$ cat config.mk
export PLATFORM = ihp-sg13g2
export DESIGN_NAME = imem_loader
export DESIGN_NICKNAME = d
export VERILOG_FILES = /design/src/rtl/imem_loader.sv
export SDC_FILE = /design/constraint.sdc
export NUM_CORES = 1
export LEC_CHECK = 0
export BUFFER_PORTS_ARGS = -buffer_cell sg13g2_buf_2
export CAP_MARGIN = 20
export CORE_MARGIN = 35
export CORE_UTILIZATION = 38
export DETAILED_ROUTE_END_ITERATION = 7
export GPL_TIMING_DRIVEN = 1
export PLACE_DENSITY = 0.67
export SYNTH_ARGS = -nofsm -noshare
export SYNTH_HDL_FRONTEND = slang
export SYNTH_SLANG_ARGS = --single-unit
$ cat constraint.sdc
create_clock -name clk -period 3.65 [get_ports clk]
set_input_delay 0.73 -clock clk [delete_from_list [all_inputs] [get_ports clk]]
set_output_delay 0.73 -clock clk [all_outputs]
set_load 0.02 [all_outputs]
$ cat src/rtl/imem_loader.sv
// rtl/imem_loader.sv - boot-time byte-stream loader writing big-endian words into instruction memory
module imem_loader #(
    parameter int ADDR_W = 10
) (
    input  logic              clk,
    input  logic              rst_n,
    input  logic              start,
    input  logic [7:0]        s_data,
    input  logic              s_valid,
    output logic              s_ready,
    output logic              im_we,
    output logic [ADDR_W-1:0] im_addr,
    output logic [31:0]       im_wdata,
    output logic              cpu_hold,
    output logic              busy,
    output logic              done,
    output logic              err
);
    typedef enum logic [2:0] {
        IDLE, HDR_HI, HDR_LO, DATA, CSUM, DONE, ERR
    } state_t;

    localparam logic [31:0] CAPACITY = 32'd1 << ADDR_W;

    state_t            state;
    logic [15:0]       n_words;
    logic [ADDR_W-1:0] word_idx;
    logic [1:0]        byte_idx;
    logic [23:0]       wbuf;
    logic [7:0]        csum;
    logic              accept;
    logic [15:0]       n_next;
    logic              last_word;

    assign accept    = s_valid && s_ready;
    assign n_next    = {n_words[15:8], s_data};
    assign last_word = (32'(word_idx) == (32'(n_words) - 32'd1));

    always_ff @(posedge clk) begin
        if (!rst_n) begin
            state    <= IDLE;
            s_ready  <= 1'b0;
            im_we    <= 1'b0;
            im_addr  <= '0;
            im_wdata <= '0;
            cpu_hold <= 1'b1;
            busy     <= 1'b0;
            done     <= 1'b0;
            err      <= 1'b0;
            n_words  <= '0;
            word_idx <= '0;
            byte_idx <= '0;
            wbuf     <= '0;
            csum     <= '0;
        end else begin
            im_we <= 1'b0;
            case (state)
                IDLE, DONE, ERR: begin
                    if (start) begin
                        state    <= HDR_HI;
                        s_ready  <= 1'b1;
                        busy     <= 1'b1;
                        cpu_hold <= 1'b1;
                        done     <= 1'b0;
                        err      <= 1'b0;
                        n_words  <= '0;
                        word_idx <= '0;
                        byte_idx <= '0;
                        csum     <= '0;
                    end
                end
                HDR_HI: begin
                    if (accept) begin
                        n_words[15:8] <= s_data;
                        state         <= HDR_LO;
                    end
                end
                HDR_LO: begin
                    if (accept) begin
                        n_words[7:0] <= s_data;
                        if (32'(n_next) > CAPACITY) begin
                            state   <= ERR;
                            s_ready <= 1'b0;
                            busy    <= 1'b0;
                            err     <= 1'b1;
                        end else if (n_next == 16'd0) begin
                            state <= CSUM;
                        end else begin
                            state <= DATA;
                        end
                    end
                end
                DATA: begin
                    if (accept) begin
                        csum     <= csum ^ s_data;
                        byte_idx <= byte_idx + 2'd1;
                        wbuf     <= {wbuf[15:0], s_data};
                        if (byte_idx == 2'd3) begin
                            im_we    <= 1'b1;
                            im_addr  <= word_idx;
                            im_wdata <= {wbuf, s_data};
                            // wraps to zero after a full-capacity load; never read again
                            word_idx <= word_idx + 1'b1;
                            if (last_word) begin
                                state <= CSUM;
                            end
                        end
                    end
                end
                CSUM: begin
                    if (accept) begin
                        s_ready <= 1'b0;
                        busy    <= 1'b0;
                        if (s_data == csum) begin
                            state    <= DONE;
                            done     <= 1'b1;
                            cpu_hold <= 1'b0;
                        end else begin
                            state <= ERR;
                            err   <= 1'b1;
                        end
                    end
                end
                default: begin
                    state   <= IDLE;
                    s_ready <= 1'b0;
                    busy    <= 1'b0;
                end
            endcase
        end
    end
endmodule
==> impl_metrics.csv, run 1 <==
group,metric,value,unit
status,status,"complete, but fails checks",
status,violations,"fanout limit",
yosys,ys_top_cells_by_area,"dfrbpq_1 54%, nand2_1 7.7%, a21oi_1 7.7%",
layout,nNetsFinal,826,
cts,h-tree-depth,4,
timing,setup_viol,0,
yosys,synth_xor_area_frac,0.0317,
power_and_ir_drop,peakVddDrop,4250,uV
yosys,synth_top_area_frac,0.535,
min_path,hp-class,"flip-flop to flip-flop",
placed_design,io_buffer_count,59,
worst_setup_path,setup.worst_path.start,"byte_idx[0]",
cts,clock-sinks,110,
global_routing,grt_usage,0.0482,
worst_setup_path,start_kind,"flip-flop",
min_path,holdPathEnd,"err",
global_routing,globalRoute.totalOverflow,0,
yosys,syn_area_per_cell,16.0,um^2
drt,vias,4591,
timing,worstMarginPinSlew,340,ps
cts,cts_resized,0,
yosys,muxShareOfSynthArea,0.00901,
power_and_ir_drop,total_power,0.00298,W
layout,syn_to_final_growth,20.1,%
die,die_area,54200,um^2
global_routing,grt_pass1_wl,30.6,mm
timing,fmax,515,MHz
yosys,synth_comb_area_leader,"simple AND/OR/NAND/NOR gates",
min_path,hold-path-cell-count,2,
worst_setup_path,crit_chain,"nand2_1, buf_1, buf_1, nor2_1, buf_1, buf_1, nand2_1, a21oi_1",
yosys,syn_inst,630,
worst_setup_path,r2r_start,"byte_idx[0]",
timing,drv_fanout,1,
timing,period_needed,1940,ps
layout,multi_input_area,4140,um^2
cts,ctsHoldBuffers,0,
drt,postRouteWirelength,19.5,mm
yosys,yosys.area_share.simple,0.201,
timing,rsz0062_at_grt,"false",
placed_design,place_hpwl,15.5,mm
drt,viasPerCell,5.64,
die,taps,0,
min_path,worstHoldStart,"err",
drt,routed-wl-metal4,272,um
layout,num_antenna_cells,0,
drt,final_antenna_net_count,0,
yosys,ys_warn_count,1,
power_and_ir_drop,combPwrFrac,0.098,
worst_setup_path,crit_required,3820,ps
worst_setup_path,crit_type,"flip-flop to flip-flop",
drt,drtIter0Drc,159,
power_and_ir_drop,power.share.clock,0.334,
cts,clockRootBuffer,"buf_8",
power_and_ir_drop,p_seq_frac,0.568,
power_and_ir_drop,p_int,0.00243,W
layout,register_area,5390,um^2
global_routing,grt_max_degree,17,
yosys,synthDistinctLibCells,33,
yosys,synth_top_cells_by_count,"110 x dfrbpq_1, 107 x nand2_1, 85 x a21oi_1",
yosys,yosysSeqAreaShare,0.535,
placed_design,gp_congestion,0.490,
timing,relSlewSlack,0.865,
timing,tns,0,ps
global_routing,antenna_found_initial,0,
yosys,synth-compound-area-share,0.169,
yosys,synth_most_common_cell,"dfrbpq_1",
die,start_util,0.391,
die,fp.dieH,233,um
cts,postCtsSetupRepairBufs,0,
timing,whs,289,ps
cts,path_clk_slew,30,ps
worst_setup_path,worst_ep_arrival_time,2110,ps
timing,maxSlewViolCount,0,
die,num_rows,42,
yosys,netlist_area,10100,um^2
worst_setup_path,r2r-end,"im_wdata[3]",
die,fp.dieW,233,um
power_and_ir_drop,power_leakage,895,nW
worst_setup_path,reg2reg_depth,8,
worst_setup_path,worst_path_largest_cell_delay,320,ps
cts,cts_tree,"built",
drt,drcViolationCount,0,
timing,hold_viol,0,
worst_setup_path,cp_slowest_cell,"nor2_1",
die,coreArea,25800,um^2
worst_setup_path,crit_top_cell,"buf_1",
layout,drive_above_1_share,0.102,
timing,fin_crit_sh,0.532,
layout,final_cells,814,
die,ios,60,
yosys,ys_ff_latch,110,
drt,routed.top_layer,"Metal5",
drt,wire_per_inst,24.0,um
layout,n_fill_cell,1583,
placed_design,dp.cells,795,
cts,tritoncts.num_buffers,17,
layout,fin_util,0.469,
cts,insertion_delay,310,ps
yosys,synth-main-ff-cell,"dfrbpq_1",
drt,wl_metal2,10.1,mm
global_routing,grt_pass1_vias,4695,
drt,metal3_wirelength,9.15,mm
worst_setup_path,crit_fanout,8,
timing,finClkSkew,13.2,ps
cts,cts_max_path_buffers,2,
drt,first_pass_iters,4,
yosys,yosys.area.top_type,"dfrbpq_1",
worst_setup_path,reg2reg_slack,1710,ps
run,maxCapViolations,0,
power_and_ir_drop,swShare,0.184,
worst_setup_path,endpoint_kind,"flip-flop",
power_and_ir_drop,p_sw,0.000549,W
power_and_ir_drop,p_per_area,247,nW/um^2
## sequential cells by signal, indices dropped and copies added, names as in the netlist, 2 cells and up
register  cells
csum          8
state         3
wbuf         24
im_wdata     32
im_addr      10
word_idx     10
n_words      16
byte_idx      2
## routing by layer
layer	GRT usage	vias up
Metal1	-	2481
Metal2	0.113	2041
Metal3	0.0830	64
Metal4	0	5
Metal5	0	-
## per-stage QoR
step	area, um^2	setup WS (ps)
global placement	11300	1560
CTS	12100	1700
finish	12100	1710
global route	12100	1560
detailed placement	11300	1520
floorplan	10900	1850
## area by class of cell
cell class | count | area share
Inverter | 11 | 0.00495
Multi-Input combinational cell | 449 | 0.342
Sequential cell | 110 | 0.446
Clock buffer | 17 | 0.0620
Timing Repair Buffer | 115 | 0.0779
Clock inverter | 2 | 0.000901
Tie cell | 110 | 0.0661
## how the worst max path moves through the flow
stage	end
floorplan	state[2]
global placement	im_wdata[1]
detailed placement	im_wdata[3]
CTS	im_wdata[3]
global route	im_wdata[6]
finish	im_wdata[3]
## kinds of logic after synthesis
group / after synthesis
xor+xnor: 22
compound gates: 178
mux: 5
flops: 110
simple gates: 244
other cells: 1
buf+inv: 70
## power groups by stage
stage               Clock [W]  Combinational (W)  Sequential (W)
floorplan                   0           0.000227         0.00171
global placement            0           0.000289         0.00171
detailed placement          0           0.000287         0.00171
CTS                   0.00102           0.000288         0.00169
global route          0.00106           0.000326         0.00170
finish               0.000994           0.000292         0.00169
## critical path: cells and delay by family, from the launching register on
| family | cells | cell delay, ps |
|---|---|---|
| buffers and inverters | 4 | 870 |
| and+or+nand+nor | 3 | 650 |
| DFF | 1 | 230 |
| AOI/OAI and AO/OA | 1 | 70 |
## cell usage in the layout, fill, tap and decap left out, types with 4 or more instances in the layout
cell / synthesis / routed
nor3_1: 11 / 11
nand2b_1: 8 / 8
inv_1: 11 / 13
tiehi: 1 / 110
nand3_1: 6 / 6
and2_1: 7 / 7
nor4_1: 12 / 12
buf_16: 0 / 16
dfrbpq_1: 110 / 110
a221oi_1: 6 / 6
a21oi_1: 85 / 85
o21ai_1: 64 / 64
a21o_1: 4 / 4
or2_1: 5 / 5
buf_2: 3 / 59
buf_1: 53 / 56
xnor2_1: 8 / 8
nand2_1: 107 / 107
a22oi_1: 18 / 18
nor2_1: 57 / 57
xor2_1: 14 / 14
mux2_1: 5 / 5
nor2b_1: 14 / 14
(Power assumes the default switching activity.)
==> run 2, diff against run 1 <==
ABC_AREA = 1   (was unset)
clock period = 2 ns   (was 3.65 ns; I/O delays follow)
==> run 2 against run 1 <==
The run still ends with fanout limit unresolved. Non-clock buffer count shrank 16. Setup slack lost 1400 ps. Die area shrank 5.0%. Sequential share of layout area grew 2.3 points. Worst hold slack lost 1.1 ps. First-iteration DRC count shrank 5.0%. Highest routed layer is now Metal4.
==> impl_metrics.csv, run 2 <==
group,metric,value,unit
power_and_ir_drop,p_sw,0.00100,W
timing,drv_fanout,1,
layout,num_antenna_cells,0,
power_and_ir_drop,p_per_area,473,nW/um^2
yosys,synth_most_common_cell,"dfrbpq_1",
die,num_rows,40,
min_path,holdPathEnd,"im_wdata[31]",
placed_design,place_hpwl,14.7,mm
cts,cts_tree,"built",
timing,finClkSkew,6.14,ps
yosys,yosys.area.top_type,"dfrbpq_1",
yosys,yosysSeqAreaShare,0.576,
layout,final_cell_mix,"110 x dfrbpq_1, 110 x tiehi, 73 x o21ai_1, 68 x inv_1, 62 x a21oi_1",
yosys,syn_area_per_cell,16.3,um^2
timing,fin_crit_sh,0.829,
yosys,synthDistinctLibCells,27,
drt,viasPerCell,5.51,
global_routing,grt_pass1_vias,4243,
worst_setup_path,cp_slowest_cell,"dfrbpq_1",
cts,h-tree-depth,4,
layout,regMostFlops,"im_wdata",
global_routing,grt_usage,0.0473,
yosys,synth-main-ff-cell,"dfrbpq_1",
layout,nNetsFinal,786,
cts,postCtsSetupRepairBufs,0,
die,coreArea,23700,um^2
drt,drcViolationCount,0,
timing,maxSlewViolCount,0,
layout,top_regs,"im_wdata (32), wbuf (24), n_words (16)",
timing,worstMarginPinSlew,358,ps
die,fp.dieH,227,um
worst_setup_path,worst_path_largest_cell_delay,220,ps
worst_setup_path,crit_type,"flip-flop to flip-flop",
worst_setup_path,r2r_start,"state[1]",
worst_setup_path,start_kind,"flip-flop",
worst_setup_path,r2r-end,"wbuf[21]",
layout,largest_reg_flops,32,
power_and_ir_drop,combPwrFrac,0.096,
worst_setup_path,crit_chain,"nand2_2, nor2_2, inv_2, nor2_2, buf_1, buf_1, buf_1, buf_1, o21ai_1, a21oi_1",
cts,insertion_delay,300,ps
yosys,syn_inst,575,
placed_design,gp_congestion,0.502,
cts,cts_max_path_buffers,2,
worst_setup_path,reg2reg_slack,340,ps
yosys,ys_top_cells_by_area,"dfrbpq_1 58%, o21ai_1 7.1%, a21oi_1 6.0%",
global_routing,antenna_found_initial,0,
yosys,ys_ff_latch,110,
worst_setup_path,crit_top_cell,"buf_1",
drt,postRouteWirelength,18.3,mm
power_and_ir_drop,total_power,0.00544,W
cts,clock-sinks,110,
worst_setup_path,crit_fanout,8,
die,fp.dieW,227,um
cts,cts_resized,0,
power_and_ir_drop,power.share.clock,0.333,
worst_setup_path,reg2reg_depth,10,
min_path,worstHoldStart,"wbuf[23]",
drt,final_antenna_net_count,0,
timing,setup_viol,0,
die,die_area,51500,um^2
layout,syn_to_final_growth,23.0,%
drt,drtIter0Drc,151,
cts,ctsHoldBuffers,0,
status,violations,"fanout limit",
cts,path_clk_slew,30,ps
power_and_ir_drop,p_int,0.00443,W
timing,hold_viol,0,
global_routing,globalRoute.totalOverflow,0,
worst_setup_path,crit_required,2170,ps
yosys,synth_top_area_frac,0.576,
timing,rsz0062_at_grt,"false",
global_routing,grt_max_degree,17,
run,maxCapViolations,0,
power_and_ir_drop,peakVddDrop,6400,uV
min_path,hold-path-cell-count,2,
worst_setup_path,crit_buf_inv,5,
drt,wire_per_inst,23.6,um
timing,tns,0,ps
yosys,netlist_area,9350,um^2
timing,fmax,603,MHz
die,start_util,0.395,
power_and_ir_drop,power_leakage,812,nW
timing,relSlewSlack,0.857,
yosys,synth_top_cells_by_count,"110 x dfrbpq_1, 73 x o21ai_1, 66 x inv_1",
power_and_ir_drop,swShare,0.185,
drt,vias,4266,
global_routing,grt_pass1_wl,28.0,mm
status,status,"complete, but fails checks",
drt,first_pass_iters,4,
worst_setup_path,endpoint_kind,"flip-flop",
yosys,ys_warn_count,1,
power_and_ir_drop,p_seq_frac,0.571,
worst_setup_path,critPathTopFamily,"buffers and inverters",
min_path,hp-class,"flip-flop to flip-flop",
layout,drive_above_1_share,0.129,
die,taps,0,
timing,period_needed,1660,ps
placed_design,io_buffer_count,59,
die,ios,60,
worst_setup_path,worst_ep_arrival_time,1820,ps
cts,tritoncts.num_buffers,17,
cts,clockRootBuffer,"buf_8",
run 2: cell count changes in the layout (fill, tap and decap cells not counted), sizes merged, moves of 6 or more:
| cell | change |
|---|---|
| buf | -16 |
| nor3 | +6 |
| nor2b | -10 |
| nand2 | -42 |
| and2 | -7 |
| inv | +57 |
| a21oi | -24 |
| nor4 | -11 |
| o21ai | +9 |
| nand3 | +34 |
run 2: final cells by class:
type	instances	area [um^2]
clock buffers	17	749
clock inverters	2	10.9
fillers	1381	12200
inverters	68	374
multi-input cells	368	3360
flip-flops and latches	110	5390
tie cells	110	798
repair buffers	99	826
run 2: worst max path at each step:
stage          startpoint           to  cells after the start
6_report         state[1]     wbuf[21]                     10
4_1_cts          state[1]     wbuf[21]                     10
3_3_place_gp      s_valid     wbuf[16]                      9
5_1_grt          state[1]     wbuf[21]                     10
3_5_place_dp      s_valid     wbuf[21]                      9
2_1_floorplan     s_valid  word_idx[7]                     12
run 2: cells by family (layout without fill, tap and decap cells):
| logic type | Yosys count | after routing | share of synthesized area |
|---|---|---|---|
| simple gates | 197 | 197 | 0.179 |
| compound gates | 154 | 154 | 0.154 |
| flops | 110 | 110 | 0.576 |
| buf+inv | 96 | 186 | 0.0642 |
| xor+xnor | 17 | 17 | 0.0264 |
| other cells | 1 | 110 | 0.000776 |
run 2: per-layer routing:
layer,vias to the layer above,track usage,wire length [um]
Metal1,2293,-,-
Metal2,1910,0.117,9920
Metal3,63,0.0757,8010
Metal4,0,0.000749,360
Metal5,-,0,0
run 2: worst reg2reg max path: cells and delay by family, from the launching register on:
family                 cells  stage delay [ps]
AND/OR/NAND/NOR            3              310
flip-flops                 1              220
AO/OA/AOI/OAI              2              170
buffers and inverters      5              820
run 2: metrics by stage:
step / worst slack (ps) / std cells / utilization / area, um^2 / hold slack (ps)
6_report: 343 / 774 / 0.486 / 11500 / 288
5_1_grt: 170 / 774 / 0.486 / 11500 / 306
4_1_cts: 334 / 774 / 0.486 / 11500 / 287
3_5_place_dp: 284 / 755 / 0.454 / 10700 / 282
3_3_place_gp: 324 / 755 / 0.454 / 10700 / 280
2_1_floorplan: 496 / 684 / - / 10100 / 267
run 2: power groups by stage:
stage          Sequential, W  Combinational [W]  Clock (W)
2_1_floorplan        0.00314           0.000358          0
3_3_place_gp         0.00313           0.000509          0
3_5_place_dp         0.00313           0.000522          0
4_1_cts              0.00310           0.000524    0.00185
5_1_grt              0.00311           0.000597    0.00191
6_report             0.00310           0.000524    0.00181
==> run 3, diff against run 2 <==
ABC_AREA = 0   (was 1)
PLACE_DENSITY = 0.69   (was 0.67)
clock period = 1.35 ns   (was 2 ns; I/O delays follow)
==> run 3 against run 2 <==
The run ends with fanout limit, setup timing unresolved. Non-clock buffer count is 84 higher. Design area up 13%. Sequential power up 48%.
==> impl_metrics.csv, run 3 (synthesis results as in run 1) <==
group,metric,value,unit
layout,n_fill_cell,1527,
layout,final_cell_mix,"110 x tiehi, 106 x nand2_1, 103 x dfrbpq_1, 83 x a21oi_1, 83 x buf_2",
layout,top_regs,"im_wdata (32), wbuf (24), n_words (16)",
timing,maxSlewViolCount,0,
power_and_ir_drop,power_leakage,860,nW
drt,viasPerCell,5.48,
worst_setup_path,crit_type,"flip-flop to flip-flop",
drt,drtIter0Drc,143,
worst_setup_path,crit_fanout,4,
global_routing,grt_pass1_wl,32.2,mm
placed_design,io_buffer_count,59,
timing,period_needed,1390,ps
cts,clock-sinks,110,
cts,ctsHoldBuffers,0,
layout,nNetsFinal,894,
layout,syn_to_final_growth,29.0,%
worst_setup_path,setup.worst_path.start,"n_words[3]",
die,fp.dieH,233,um
timing,hold_viol,0,
cts,tritoncts.num_buffers,17,
timing,setup_viol,3,
drt,vias,4836,
min_path,hp-class,"input pin to flip-flop",
global_routing,grt_max_degree,17,
run,maxCapViolations,0,
die,num_rows,42,
layout,drive_above_1_share,0.168,
layout,largest_reg_flops,32,
timing,relSlewSlack,0.912,
worst_setup_path,r2r_start,"n_words[3]",
worst_setup_path,worst_ep_arrival_time,1570,ps
drt,postRouteWirelength,20.6,mm
timing,rsz0062_at_grt,"true",
power_and_ir_drop,peakVddDrop,13700,uV
die,fp.dieW,233,um
drt,first_pass_iters,4,
global_routing,grt_pass1_vias,5038,
worst_setup_path,crit_required,1530,ps
timing,fin_ws,-44.8,ps
status,violations,"fanout limit, setup timing",
placed_design,gp_congestion,0.491,
cts,cts_tree,"built",
power_and_ir_drop,p_per_area,638,nW/um^2
drt,metal3_wirelength,9.38,mm
die,coreArea,25800,um^2
worst_setup_path,start_kind,"flip-flop",
timing,worstMarginPinSlew,220,ps
die,die_area,54200,um^2
global_routing,globalRoute.totalOverflow,0,
cts,clockRootBuffer,"buf_8",
cts,path_clk_slew,30,ps
global_routing,grt_usage,0.0502,
die,ios,60,
layout,regMostFlops,"im_wdata",
layout,num_antenna_cells,0,
cts,insertion_delay,310,ps
worst_setup_path,endpoint_kind,"flip-flop",
timing,tns,-94.6,ps
cts,h-tree-depth,4,
min_path,worstHoldStart,"rst_n",
timing,finClkSkew,14.3,ps
die,start_util,0.391,
die,taps,0,
timing,drv_fanout,1,
timing,fmax,717,MHz
layout,final_common_cell,"tiehi",
cts,cts_max_path_buffers,2,
global_routing,antenna_found_initial,0,
drt,final_antenna_net_count,0,
drt,wl_metal2,10.8,mm
status,status,"complete, but fails checks",
power_and_ir_drop,total_power,0.00828,W
placed_design,place_hpwl,16.2,mm
drt,wire_per_inst,23.3,um
drt,drcViolationCount,0,
placed_design,preCtsSetupSlack,-53.1,ps
timing,fin_crit_sh,1.03,
drt,routed-wl-metal4,417,um
timing,whs,181,ps
-- run 3: cell count changes in the layout (fill, tap and decap cells not counted), sizes merged, moves of 6 or more --
cell	previous run	this run
a21oi	62	86
and2	0	7
buf	116	200
inv	70	13
nand2	66	108
nand3	40	6
nor2b	4	14
nor3	18	12
nor4	4	15
o21ai	73	64
-- run 3: worst paths after layout --
path	to	slack [ps]	cells past startpoint
min reg2reg	cpu_hold	290	2
min	word_idx[0]	180	3
max	state[2]	-40	9
max reg2reg	state[2]	-40	9
-- run 3: final cells by class --
class,instances,area (um^2),share of cell area
Sequential cell,110,5400,0.416
Clock buffer,17,749,0.0577
Multi-Input combinational cell,449,4220,0.325
Clock inverter,2,10.9,0.000839
Inverter,11,59.9,0.00461
Timing Repair Buffer,183,1740,0.134
Tie cell,110,798,0.0615
-- run 3: power breakdown --
part	total, W	internal, W	switching, W
Clock	0.00268	0.00178	0.000898
Combinational	0.00101	0.000425	0.000589
Sequential	0.00459	0.00453	0.0000545
Total	0.00828	0.00674	0.00154
-- run 3: stage by stage --
step,cell area (um^2),utilization,std cells
CTS,12800,0.497,880
floorplan,10900,-,739
detailed placement,12000,0.466,861
global route,13000,0.504,882
finish,13000,0.504,882
global placement,12000,0.465,860
-- run 3: routing by layer --
metal / global-route usage / vias up / part of all wire
Metal2: 0.119 / 2146 / 0.52
Metal3: 0.0848 / 59 / 0.46
Metal1: - / 2631 / -
Metal4: 0 / 0 / 0.020
Metal5: 0 / - / 0
-- run 3: repair_timing --
item,in CTS,in global routing
setup endpoints to repair,10,39
hold endpoints to repair,0,0
pin swaps,10,15
gates resized for setup,10,30
gates cloned,0,0
setup buffers,0,2
-- run 3: critical path: stages (launching register included) --
cell and delay, ps:
dfrbpq_2 200, nor4_2 180, buf_2 130, nand2_2 70
buf_2 100, nor4_2 110, nor4_2 80, buf_2 90
o21ai_1 170, a21o_1 150
